File: config.mk
export PLATFORM = asap7
export DESIGN_NAME = mce_encrypt
export DESIGN_NICKNAME = d
export VERILOG_FILES = /design/src/rtl/mce_encrypt_pkg.sv /design/src/rtl/mce_encrypt_col_dot.sv /design/src/rtl/mce_encrypt.sv
export SDC_FILE = /design/constraint.sdc
export NUM_CORES = 1
export LEC_CHECK = 0
export BUFFER_PORTS_ARGS = -buffer_cell BUFx2_ASAP7_75t_R
export CAP_MARGIN = 20
export CORE_MARGIN = 2
export CORE_UTILIZATION = 30
export CORNER = BC
export CTS_BUF_LIST = BUFx8_ASAP7_75t_R
export DETAILED_ROUTE_END_ITERATION = 6
export SLEW_MARGIN = 20
export SYNTH_ARGS = -nofsm -noshare
export SYNTH_HDL_FRONTEND = slang
export SYNTH_SLANG_ARGS = --single-unit
File: constraint.sdc
# times in ps, capacitances in fF
create_clock -name clk -period 220 [get_ports clk]
set_input_delay 11 -clock clk [delete_from_list [all_inputs] [get_ports clk]]
set_output_delay 11 -clock clk [all_outputs]
set_load 1 [all_outputs]
File: src/rtl/mce_encrypt_pkg.sv
// Shared McEliece parameters and encryptor state type.
// The key-generation block uses the same header, so both ends agree on the widths.
package mce_encrypt_pkg;

  localparam int unsigned Q_DEFAULT = 2;  // prime q
  localparam int unsigned T_DEFAULT = 1;  // correctable errors

  // Message length n = q*q
  function automatic int unsigned msg_bits(input int unsigned q);
    return q * q;
  endfunction

  // Code length K = n + 2*t*q
  function automatic int unsigned code_bits(input int unsigned q, input int unsigned t);
    return q * q + 2 * t * q;
  endfunction

  typedef enum logic [1:0] {
    ST_IDLE    = 2'd0,
    ST_RCV_KEY = 2'd1,
    ST_DONE    = 2'd2
  } mce_state_e;

endpackage

File: src/rtl/mce_encrypt_col_dot.sv
// GF(2) dot product of two n-bit vectors: AND followed by XOR reduction.
// It is also reusable for syndrome computation on the decode side.
module mce_col_dot #(
  parameter int unsigned N_BITS = 4
) (
  input  logic [N_BITS-1:0] a,
  input  logic [N_BITS-1:0] b,
  output logic              p
);

  // Parity of the bitwise product; there is no carry arithmetic
  always_comb begin
    p = ^(a & b);
  end

endmodule

File: src/rtl/mce_encrypt.sv
// McEliece encryptor: c = m*G' xor e.
// G' arrives one column per key_valid, highest column index first.
module mce_encrypt
  import mce_encrypt_pkg::*;
#(
  parameter int unsigned Q = Q_DEFAULT,
  parameter int unsigned T = T_DEFAULT,
  localparam int unsigned NM = msg_bits(Q),
  localparam int unsigned K  = code_bits(Q, T)
) (
  input  logic          clk,
  input  logic          reset,
  input  logic          start,
  input  logic [NM-1:0] msg,
  input  logic [K-1:0]  err,
  input  logic          key_valid,
  input  logic [NM-1:0] key_col,
  output logic          busy,
  output logic [K-1:0]  ct,
  output logic          ct_valid,
  output logic          err_flag
);

  localparam int unsigned CW  = $clog2(K);
  localparam int unsigned WCW = $clog2(K + 1);

  mce_state_e     state_q, state_d;
  logic [NM-1:0]  msg_q, msg_d;
  logic [K-1:0]   err_q, err_d;
  logic [K-1:0]   ct_q, ct_d;
  logic [CW-1:0]  col_idx_q, col_idx_d;
  logic [WCW-1:0] wcnt_q, wcnt_d;
  logic           busy_q, busy_d;
  logic           ct_valid_q, ct_valid_d;
  logic           err_flag_q, err_flag_d;

  logic           dot_bit;
  logic           e_bit;
  logic [WCW-1:0] wcnt_inc;

  mce_col_dot #(
    .N_BITS(NM)
  ) u_col_dot (
    .a(msg_q),
    .b(key_col),
    .p(dot_bit)
  );

  // Next-state and output logic; outputs are registered on the transitions into each state
  always_comb begin
    state_d    = state_q;
    msg_d      = msg_q;
    err_d      = err_q;
    ct_d       = ct_q;
    col_idx_d  = col_idx_q;
    wcnt_d     = wcnt_q;
    busy_d     = busy_q;
    ct_valid_d = 1'b0;
    err_flag_d = err_flag_q;
    e_bit      = err_q[col_idx_q];
    wcnt_inc   = wcnt_q + WCW'(e_bit);

    case (state_q)
      ST_IDLE: begin
        if (start) begin
          msg_d      = msg;
          err_d      = err;
          ct_d       = '0;
          col_idx_d  = CW'(K - 1);
          wcnt_d     = '0;
          busy_d     = 1'b1;
          err_flag_d = 1'b0;
          state_d    = ST_RCV_KEY;
        end
      end
      ST_RCV_KEY: begin
        if (key_valid) begin
          ct_d[col_idx_q] = dot_bit ^ e_bit;
          wcnt_d          = wcnt_inc;
          // Column 0 is the last one, so the index never wraps
          if (col_idx_q == '0) begin
            busy_d     = 1'b0;
            ct_valid_d = 1'b1;
            err_flag_d = (wcnt_inc != WCW'(T));
            state_d    = ST_DONE;
          end else begin
            col_idx_d = col_idx_q - CW'(1);
          end
        end
      end
      ST_DONE: begin
        state_d = ST_IDLE;
      end
      default: begin
        state_d = ST_IDLE;
      end
    endcase
  end

  // State register with asynchronous active-high reset
  always_ff @(posedge clk or posedge reset) begin
    if (reset) begin
      state_q    <= ST_IDLE;
      msg_q      <= '0;
      err_q      <= '0;
      ct_q       <= '0;
      col_idx_q  <= '0;
      wcnt_q     <= '0;
      busy_q     <= 1'b0;
      ct_valid_q <= 1'b0;
      err_flag_q <= 1'b0;
    end else begin
      state_q    <= state_d;
      msg_q      <= msg_d;
      err_q      <= err_d;
      ct_q       <= ct_d;
      col_idx_q  <= col_idx_d;
      wcnt_q     <= wcnt_d;
      busy_q     <= busy_d;
      ct_valid_q <= ct_valid_d;
      err_flag_q <= err_flag_d;
    end
  end

  // Drive the outputs straight from the flops
  always_comb begin
    busy     = busy_q;
    ct       = ct_q;
    ct_valid = ct_valid_q;
    err_flag = err_flag_q;
  end

endmodule

# --- Word-level counts from Yosys, hierarchy flattened ---
# Index checks and enable logic that the tools add are counted.
op_classes:
  reduce_logical: 10
  n_bitwise: 2
  add_sub_neg: 2
  magnitude_cmp: 2
  eq_ne: 6
  muxes: 30
op_table:
  columns: ["op", "count"]
  rows:
  - ["$mux 8", 2]
  - ["$pmux 8 s2", 1]
  - ["$mux 1", 11]
  - ["$mux 3", 3]
  - ["$bwmux 8", 1]
  - ["$mux 4", 2]
  - ["$ne 2x2->1 const B", 4]
  - ["$pmux 4 s2", 1]
  - ["$reduce_and 4->1", 2]
  - ["$mux 2", 3]
  - ["$pmux 3 s2", 1]
  - ["$reduce_and 3->1", 2]
  - ["$add 4x1->4", 1]
  - ["$and 4x4->4", 1]
  - ["$lt 3x4->1 const B", 1]
  - ["$ne 4x1->1 const B", 1]
  - ["$pmux 1 s2", 2]
  - ["$pmux 2 s2", 1]
  - ["$reduce_xor 4->1", 1]
  - ["$bmux 1 s3", 1]
  - ["$demux 1 s3", 1]
  - ["$ge 3x1->1 const B", 1]
  - ["$logic_not 3->1", 1]
  - ["$sub 3x1->3 const B", 1]
  - ["other kinds (6)", 6]
word_totals:
  output_inout_bits: 11
  ff_bits: 32
  in_bits: 20
  wordCells: 61

# --- Depth between registers and ports, before layout ---
# Gate-level depths: netlist of the first run.
logic_depth:
  ltp_word: 7
  depth_mapped: 8
  ltp_nobuf: 6

# --- Cells and area by module ---
# Synthesis of the first run repeated with hierarchy kept, for this count alone.
unflattened:
  hier_cells: 179
  area_unflattened_um2: 25.632
by_module_without_submodules:
  columns: ["module", "seq_area_each_um2", "cells_per_inst", "instances", "area_per_inst_um2"]
  rows:
  - ["mce_encrypt", 12.131, 172, 1, 24.524]
  - ["mce_col_dot", 0.000, 7, 1, 1.108]

# --- Least setup slack after synthesis of the first run ---
# Ideal clock, no wire load.
synth_timing:
  kind: "flip-flop to flip-flop"
  from: "reg col_idx_q[1]"
  to: "reg ct_q[0], in the netlist ct[0]"
  stages_incl_launch_ff: 8
  path_buffers: 2
  setup_time_ps: 15.7
  arrival_time_ps: 197.9
  t_required_ps: 204.3
  synth_period_minus_slack_ps: 213.6
  path_slack_ps: 6.4
  path_cell_list: "DFFASRHQNx1 BUFx3 OA211x2 AOI21x1 OA21x2 BUFx6f XNOR2x2 OAI22x1"
synth_between:
  elab_chain_len: 7
  word_cells_on_any_way: 11
  cone_classes: "order compare (2); mux (7); bitwise (1); reduce/logical (1)"
synth_lines:
  columns: ["element", "line", "text"]
  rows:
  - ["start, declared", "mce_encrypt.sv:31", "logic [CW-1:0] col_idx_q, col_idx_d;"]
  - ["start signal, assigned", "mce_encrypt.sv:117", "col_idx_q <= col_idx_d;"]
  - ["$lt 3x4->1 (implied by the code) or $ge 3x1->1 (tied branches)", "mce_encrypt.sv:78", "ct_d[col_idx_q] = dot_bit ^ e_bit;"]
  - ["$logic_and 1x1->1 (implied by the code)", "mce_encrypt.sv:78", null]
  - ["$mux 1 (implied by the code)", "mce_encrypt.sv:78", null]
  - ["$demux 1 s3", "mce_encrypt.sv:78", null]
  - ["$bwmux 8 (*)", "mce_encrypt.sv:78", null]
  - ["$mux 8 (*)", "mce_encrypt.sv:77", "if (key_valid) begin"]
  - ["$pmux 8 s2 (*)", "mce_encrypt.sv:63", "case (state_q)"]
  - ["end signal, assigned", "mce_encrypt.sv:116", "ct_q <= ct_d;"]
  - ["end, declared", "mce_encrypt.sv:30", "logic [K-1:0] ct_q, ct_d;"]
# Every way passes the cells marked *; elsewhere a longest branch is shown, timed or not. The select of a mux whose other input is x is not followed.
# A chain may end at the register's enable or synchronous reset.

# --- Worst setup path in the final report of the first run ---
layout_timing:
  from: "reg col_idx_q[0]"
  to: "reg ct_q[0], in the netlist ct[0]"
# Same word-level chain as after synthesis.

==> results of run 1 <==
==> critical path, cell delays in order (launching register included) <==
cell	delay, ps
DFFASRHQNx1	59
NAND2x1	25
OA21x2	20
AND3x1	17
OA21x2	17
XNOR2x2	38
OAI22x1	17
==> registers in the layout, summed over array words and instances (netlist names) <==
signal,count
ct,8
err_q,8
msg_q,4
wcnt_q,4
col_idx_q,3
state_q,2
busy,1
ct_valid,1
err_flag,1
==> how the worst min path moves through the flow <==
stage,startpoint,end,slack (ps),cells after the start
detailed placement,err[5],err_q[5],27,2
global placement,err[2],err_q[2],27,2
finish,err[2],err_q[2],0.4,3
floorplan,err[4],err_q[4],16,1
CTS,err[3],err_q[3],0.01,3
global route,err[3],err_q[3],0.007,3
==> layout make-up <==
| class | instances | share of cell area |
|---|---|---|
| Inverter | 25 | 0.0324 |
| Tap cell | 68 | 0.0579 |
| Timing Repair Buffer | 59 | 0.132 |
| Clock inverter | 2 | 0.00341 |
| Clock buffer | 6 | 0.0307 |
| Tie cell | 32 | 0.0409 |
| Sequential cell | 32 | 0.354 |
| Multi-Input combinational cell | 118 | 0.348 |
==> logic make-up after synthesis <==
kind of cell,synth area share
compound gates,0.213
xor+xnor,0.0306
buf+inv,0.0797
flops,0.464
other cells,0.00167
simple gates,0.211
==> routing by layer <==
metal,routed length (microns),up-vias
M1,-,750
M2,226,999
M3,217,65
M4,30,21
M5,22,0
M6,0,0
M7,0,-
==> what timing repair did <==
item,in CTS,in global routing
endpoints found under the setup margin,0,1
hold buffers,14,3
gates resized for setup,0,0
setup buffers,0,1
hold endpoints to repair,27,3
==> report_power, final <==
part           total (mW)  leakage, nW  switching (mW)  internal [mW]
Combinational       0.752         12.4           0.365          0.387
Clock               0.207        0.978          0.0809          0.126
Sequential          0.419         3.71          0.0752          0.344
Total                1.38         17.1           0.522          0.857
==> metrics by stage <==
stage / area, sq um / cells / setup slack, ps
2_1_floorplan: 27.5 / 217 / 6.44
3_3_place_gp: 31.7 / 316 / 11.8
3_5_place_dp: 31.7 / 316 / 9.54
4_1_cts: 33.9 / 338 / 7.15
5_1_grt: 34.2 / 342 / 3.88
6_report: 34.2 / 342 / 8.82
==> placed cells by master (no fill, tap or decap), drive strengths merged <==
cell type	instances
NOR3	2
AO21	14
OAI22	5
OR4	4
OA211	2
NOR2	4
NAND2	16
XNOR2	5
AOI21	2
OAI21	7
AND3	11
NAND3	1
TIEHI	32
DFFASRHQN	32
INV	27
OR2	7
OR3	5
AND2	10
OA21	23
BUF	65
==> flow_summary_export.csv, run 1 <==
group,metric,value,unit
run_status,status,"finished, final reports clean",
critical_path,crit_path_max_fanout,8,
global_route,grt_pass1_vias,1648,
die,start_util,0.307,
pwr,power.density,40300,nW/um^2
layout,drive_gt1_frac,0.420,
pwr,leakagePower,17.1,nW
job,drv_cap,0,
clock_tree,cts_tree,"built",
global_route,gr-max-usage-layer,"M2",
critical_path,start_kind,"register",
timing,max_freq,4740,MHz
synthesis,yosysSeqAreaShare,0.464,
synthesis,synth_top_area_cell,"DFFASRHQNx1",
layout,seq_area,12.1,sq um
clock_tree,numCtsBuffers,5,
layout,final_nets,293,
synthesis,synth_cell_type_count,23,
global_route,grt_use_m4,0.0140,
global_route,grt_max_degree,23,
die,fp.dieW,13.3,microns
clock_tree,clockBufferDepth,2,
global_route,globalRoutem2Util,0.0821,
critical_path,worst-r2r-setup-slack,9,ps
route,first_pass_iters,3,
die,num_rows,34,
critical_path,endpoint_kind,"register",
timing,setup_viol,0,
clock_tree,htree_num_levels,2,
global_route,overflow,0,
layout,post-route-util,0.402,
global_route,grtUsagem3,0.0604,
layout,multi_input_area,11.9,sq um
clock_tree,cts_root_buf,"BUFx8",
timing,rsz0062_at_grt,"false",
route,dr.first_iter.drc_count,65,
critical_path,rr_endpoint,"ct[0]",
critical_path,ff2ff_path_depth,6,
synthesis,netlist_instances,186,
synthesis,ys.flop_type,"DFFASRHQNx1",
die,io_pins,31,
critical_path,critPathKind,"reg2reg",
die,core-area,85.3,sq um
timing,skew,2.03,ps
clock_tree,insertion_delay,36,ps
worst_hold_path,min_path_type,"in2reg",
layout,nFillCells,457,
synthesis,synth.avg_cell_area,0.141,sq um
global_route,grt.total_usage,0.0348,
pwr,ir_worst_vdd,0.0110,V
synthesis,synth_warnings,1,
synthesis,synthArstFlopShare,1.00,
timing,max_slew_margin,0.699,
synthesis,synth_area,26.2,sq um
critical_path,cp-startpoint,"col_idx_q[0]",
clock_tree,cts_sinks,32,
global_route,grt_pass1_wl,808,microns
route,drc,0,
layout,n_antenna_cell,0,
route,routed_wl,496,microns
timing,finalHoldViolCount,0,
synthesis,yosysMostFrequentCell,"DFFASRHQNx1",
timing,holdWs,0.352,ps
timing,final.period_utilization,0.960,
clock_tree,clk_pin_slew_worst_paths,12,ps
timing,maxSlewViolCount,0,
route,via_per_inst,5.37,
route,vias,1835,
route,final_antenna_net_count,0,
die,dieArea,178,sq um
die,fp.dieH,13.3,microns
synthesis,synth-seq-cells,32,
timing,setup-tns-final,0,ps
synthesis,synth_common_cells,"DFFASRHQNx1 (32), INVx1 (24), OA21x2 (23)",
timing,finalWorstPathRequiredPeriod,211,ps
critical_path,reg2reg_from,"col_idx_q[0]",
route,wl_per_cell,1.45,microns
layout,synthToLayoutAreaGrowth,30.8,%
placement,hpwl,376,microns
synthesis,synthTopCellsByArea,"DFFASRHQNx1 (46%), OA21x2 (9.0%), NAND2x1 (5.3%)",
critical_path,arrival,232,ps
pwr,finalPower,1.38,mW
critical_path,cp.required,241,ps
critical_path,critPathCapture,"ct[0]",
placement,gp_congestion,0.530,
placement,portBuffers,30,
synthesis,synth_top_area_frac,0.464,
timing,worst_pin_slew,96.3,ps
(Power assumes the default switching activity.)
==> run 2: changes to the inputs <==
CTS_CLUSTER_DIAMETER = 10   (was not set)
REMOVE_ABC_BUFFERS = 1   (was not set)
==> run 2 against run 1 <==
Critical path depth increased by 1. Clock skew increased by 0.62 ps. Power increased by 1.1%. Wire length increased by 0.60%. Highest routed layer unchanged.
==> flow_summary_export.csv, run 2 (synthesis gave the netlist of run 1 again) <==
group,metric,value,unit
run_status,status,"finished, final reports clean",
timing,rsz0062_at_grt,"false",
placement,gp_congestion,0.543,
timing,finalWorstPathRequiredPeriod,210,ps
global_route,grt_pass1_wl,812,microns
pwr,leakagePower,17.6,nW
route,routed_wl,499,microns
clock_tree,cts_sinks,32,
layout,layout_commonest_cell,"BUFx2",
timing,max_slew_margin,0.681,
clock_tree,insertion_delay,37,ps
layout,drive_gt1_frac,0.438,
pwr,finalPower,1.39,mW
route,final_antenna_net_count,0,
pwr,switchingPower,537,uW
critical_path,start_kind,"register",
route,first_pass_iters,2,
timing,skew,2.65,ps
global_route,grt_pass1_vias,1705,
placement,portBuffers,30,
layout,final_nets,302,
clock_tree,numCtsBuffers,5,
die,io_pins,31,
route,vias,1863,
die,num_rows,34,
pwr,power.density,39900,nW/um^2
clock_tree,cts_root_buf,"BUFx8",
timing,worst_pin_slew,102,ps
route,wl_per_cell,1.42,microns
route,drc,0,
timing,max_freq,4770,MHz
clock_tree,htree_num_levels,2,
critical_path,cp.required,242,ps
placement,hpwl,385,microns
die,fp.dieH,13.3,microns
timing,maxSlewViolCount,0,
layout,nFillCells,490,
critical_path,cp_slowest_cell,"DFFASRHQNx1",
die,start_util,0.307,
timing,setup_viol,0,
pwr,p_sw_frac,0.386,
timing,finalHoldViolCount,0,
pwr,p_int,856,uW
die,fp.dieW,13.3,microns
layout,final_cell_mix,"BUFx2 (53), DFFASRHQNx1 (32), TIEHIx1 (32)",
pwr,p_seq_frac,0.302,
clock_tree,cts_resized,0,
clock_tree,clockBufferDepth,2,
critical_path,critPathMaxStageDelay,57,ps
pwr,ir_worst_vdd,0.0105,V
layout,n_antenna_cell,0,
route,m4_length,31,microns
critical_path,critPathKind,"reg2reg",
worst_hold_path,min_path_type,"in2reg",
critical_path,crit_path_max_fanout,8,
pwr,pwr-share-comb,0.551,
timing,fin_ws,10.3,ps
clock_tree,cts_tree,"built",
critical_path,path_cells,"BUFx6f -> NAND2x1 -> OA211x2 -> AOI21x1 -> OA21x2 -> XNOR2x2 -> OAI22x1",
job,drv_cap,0,
layout,synthToLayoutAreaGrowth,33.4,%
clock_tree,clk_pin_slew_worst_paths,13,ps
placement,place_ws,5.05,ps
critical_path,arrival,232,ps
critical_path,endpoint_kind,"register",
global_route,overflow,0,
timing,final.period_utilization,0.953,
global_route,grt.total_usage,0.0348,
route,dr.first_iter.drc_count,62,
die,core-area,85.3,sq um
route,via_per_inst,5.31,
route,m2_length,215,microns
route,route.m3.wl,231,microns
route,highest_layer,"M5",
global_route,grt_max_degree,21,
critical_path,worst-r2r-setup-slack,10,ps
pwr,clockPowerShare,0.147,
die,dieArea,178,sq um
run 2: changes by cell type in the layout (fill, tap and decap cells not counted):
cell,before,now
INVx4,0,2
INVx2,3,1
INVx5,0,1
BUFx2,47,53
BUFx3,11,14
BUFx8,6,5
run 2: path summary, 6_finish.rpt:
path,startpoint,endpoint,depth (start not counted)
max in group asynchronous,reset,ct[7],4
worst min-delay path,err[2],err_q[2],3
min in group asynchronous,reset,wcnt_q[1],3
worst min register to register,busy,busy,1
worst max-delay path,col_idx_q[1],ct[6],7
worst max register to register,col_idx_q[1],ct[6],7
run 2: final cells by class:
cell class              instances  area (sq um)  share of cell area
clock buffers                   5         0.875              0.0251
clock inverters                 3         0.277             0.00793
inverters                      25          1.11              0.0317
multi-input cells             118          11.9               0.341
flip-flops and latches         32          12.1               0.347
well taps                      68          1.98              0.0568
tie cells                      32          1.40              0.0401
repair buffers                 68          5.23               0.150
run 2: layer usage:
layer  vias up  global-route usage
M1         768                   -
M2        1009              0.0748
M3          64              0.0659
M4          22              0.0157
M5           0              0.0136
M6           0                   0
M7           -                   0
run 2: timing repair:
action / CTS / global route
endpoints found under the setup margin: 0 / 10
hold buffers: 23 / 0
hold endpoints to repair: 28 / 0
setup buffers: 0 / 2
run 2: critical path: cells and delay by family (launching register included):
kind	cells	cell delay, ps
AOI/OAI and AO/OA	4	71
and+or+nand+nor	1	6
xor gates and xnor gates	1	39
buffers and inverters	1	20
DFF	1	57
run 2: metrics by stage:
stage	cells	cell area, sq um	setup TNS, ps	hold WS, ps	utilization
after global routing	351	34.9	0	0.372	0.410
after global placement	318	31.9	0	27.4	0.374
after CTS	349	34.7	0	0.154	0.407
after detailed placement	318	31.9	0	27.5	0.374
final	351	34.9	0	0.157	0.410
after floorplan	207	26.6	-167	15.9	-
run 2: power groups by stage:
stage | sequential, mW | combinational, mW | clock (mW)
after CTS | 0.426 | 0.755 | 0.207
after global placement | 0.430 | 0.741 | 0
after floorplan | 0.443 | 0.579 | 0
after detailed placement | 0.431 | 0.744 | 0
final | 0.420 | 0.768 | 0.205
after global routing | 0.428 | 0.805 | 0.213
==> run 3: changes to the inputs <==
CORE_UTILIZATION = 53   (was 30)
PLACE_DENSITY = 0.79   (was not set)
==> run 3 against run 2 <==
Combinational power is essentially flat. Clock power is essentially flat. Utilization grew 31 points. Register-to-register slack is essentially flat. Largest cell class unchanged. Cell count shrank 7.4%. First-iteration DRC count shrank 58%. Wire length shrank 4.4%. Sequential power is essentially flat. Die area shrank 32%. Hold slack gained 1.2 ps. Sequential share of layout area grew 1.1 points. Critical path type unchanged. Clock skew shrank 1.2 ps.
==> flow_summary_export.csv, run 3 (synthesis gave the netlist of run 1 again) <==
group,metric,value,unit
clock_tree,cts_resized,0,
timing,skew,1.44,ps
global_route,grt_pass1_vias,1753,
route,dr.first_iter.drc_count,26,
timing,final.period_utilization,0.949,
clock_tree,htree_num_levels,2,
critical_path,start_kind,"register",
pwr,p_seq_frac,0.300,
critical_path,cp.required,241,ps
die,start_util,0.557,
placement,portBuffers,30,
die,io_pins,31,
pwr,p_int,868,uW
timing,setup_viol,0,
global_route,overflow,0,
pwr,power.density,41000,nW/um^2
pwr,ir_worst_vdd,0.0123,V
critical_path,rr_endpoint,"ct[4]",
die,dieArea,122,sq um
job,drv_cap,0,
critical_path,worst-r2r-setup-slack,11,ps
clock_tree,insertion_delay,35,ps
clock_tree,clockBufferDepth,2,
layout,n_antenna_cell,0,
clock_tree,numCtsBuffers,5,
critical_path,arrival,230,ps
global_route,grt_pass1_wl,813,microns
clock_tree,cts_tree,"built",
route,wl_per_cell,1.47,microns
global_route,grt_max_degree,18,
timing,finalHoldViolCount,0,
placement,hpwl,370,microns
layout,final_nets,294,
worst_hold_path,min_from,"err[1]",
layout,stdcell_count,325,
critical_path,endpoint_kind,"register",
timing,max_slew_margin,0.695,
route,final_antenna_net_count,0,
worst_hold_path,holdPathEnd,"err_q[1]",
die,fp.dieH,11.0,microns
timing,setup-tns-final,0,ps
timing,worst_pin_slew,97.6,ps
route,vias,1845,
pwr,finalPower,1.39,mW
critical_path,reg2reg_from,"col_idx_q[1]",
clock_tree,cts_root_buf,"BUFx8",
pwr,pwr-share-comb,0.553,
clock_tree,cts_sinks,32,
die,fp.dieW,11.0,microns
clock_tree,clk_pin_slew_worst_paths,11,ps
layout,post-route-util,0.720,
critical_path,critPathKind,"reg2reg",
run_status,status,"finished, final reports clean",
global_route,grt.total_usage,0.0506,
layout,drive_gt1_frac,0.422,
timing,rsz0062_at_grt,"false",
placement,dp_cells,302,
die,core-area,47.0,sq um
layout,final_cell_mix,"BUFx2 (44), DFFASRHQNx1 (32), TIEHIx1 (32)",
critical_path,ff2ff_path_depth,7,
pwr,p_sw_frac,0.375,
layout,synthToLayoutAreaGrowth,29.3,%
timing,finalWorstPathRequiredPeriod,209,ps
pwr,clockPowerShare,0.147,
layout,layout_commonest_cell,"BUFx2",
route,via_per_inst,5.68,
die,num_rows,25,
timing,maxSlewViolCount,0,
timing,max_freq,4790,MHz
route,routed_wl,477,microns
pwr,leakagePower,17.4,nW
critical_path,crit_path_max_fanout,8,
route,first_pass_iters,3,
pwr,switchingPower,520,uW
worst_hold_path,hold_depth,3,
route,drc,0,
worst_hold_path,min_path_type,"in2reg",
timing,holdWs,1.39,ps
placement,gp_congestion,0.521,
## run 3: changes by cell type in the layout (fill, tap and decap cells not counted)
cell,before,now
BUFx2,53,44
BUFx3,14,15
BUFx8,5,6
INVx2,1,3
INVx4,2,0
INVx5,1,0
## run 3: worst max-delay path, stage by stage, from the launching register on
cell and delay (ps):
DFFASRHQNx1 58, BUFx3 25, NOR2x1 8, AO21x1 18
AOI21x1 9, OA21x2 18, XNOR2x2 38, OAI22x1 16
## run 3: through the flow
stage,area (sq um),setup WS [ps]
4_1_cts,33.7,7.79
2_1_floorplan,26.6,-27.0
3_3_place_gp,31.5,13.2
3_5_place_dp,31.5,9.98
5_1_grt,33.8,3.74
6_report,33.8,11.2
## run 3: repair_timing
| item | in CTS | in global routing |
|---|---|---|
| setup buffers | 0 | 1 |
| hold buffers | 14 | 0 |
| endpoints found under the hold margin | 28 | 0 |
| endpoints found under the setup margin | 0 | 1 |
## run 3: metal layers
| metal | routed length, microns | vias to the layer above | GRT usage |
|---|---|---|---|
| M1 | - | 752 | - |
| M2 | 175 | 983 | 0.104 |
| M3 | 238 | 88 | 0.101 |
| M4 | 37 | 22 | 0.0176 |
| M5 | 26 | 0 | 0.0238 |
| M6 | 0 | 0 | 0 |
| M7 | 0 | - | 0 |
## run 3: how the worst max path moves through the flow
stage	endpoint	cells after the start	startpoint	slack, ps
2_1_floorplan	col_idx_q[0]	6	state_q[0]	-27
3_3_place_gp	ct[4]	6	col_idx_q[0]	13
3_5_place_dp	ct[4]	6	col_idx_q[0]	10
4_1_cts	ct[4]	6	col_idx_q[0]	8
5_1_grt	ct[0]	7	col_idx_q[1]	4
6_report	ct[4]	7	col_idx_q[1]	11
## run 3: final cells by class
cell class | instances | area, sq um
Timing Repair Buffer | 60 | 4.67
Clock inverter | 2 | 0.117
Tie cell | 32 | 1.40
Fill cell | 259 | 13.2
Tap cell | 50 | 1.46
Inverter | 25 | 1.11
Clock buffer | 6 | 1.05
Sequential cell | 32 | 12.1
Multi-Input combinational cell | 118 | 11.9
## run 3: power by group through the flow
| stage | combinational [mW] | sequential [mW] | clock [mW] |
|---|---|---|---|
| 2_1_floorplan | 0.579 | 0.443 | 0 |
| 3_3_place_gp | 0.740 | 0.429 | 0 |
| 3_5_place_dp | 0.746 | 0.430 | 0 |
| 4_1_cts | 0.754 | 0.426 | 0.206 |
| 5_1_grt | 0.806 | 0.423 | 0.212 |
| 6_report | 0.768 | 0.417 | 0.204 |
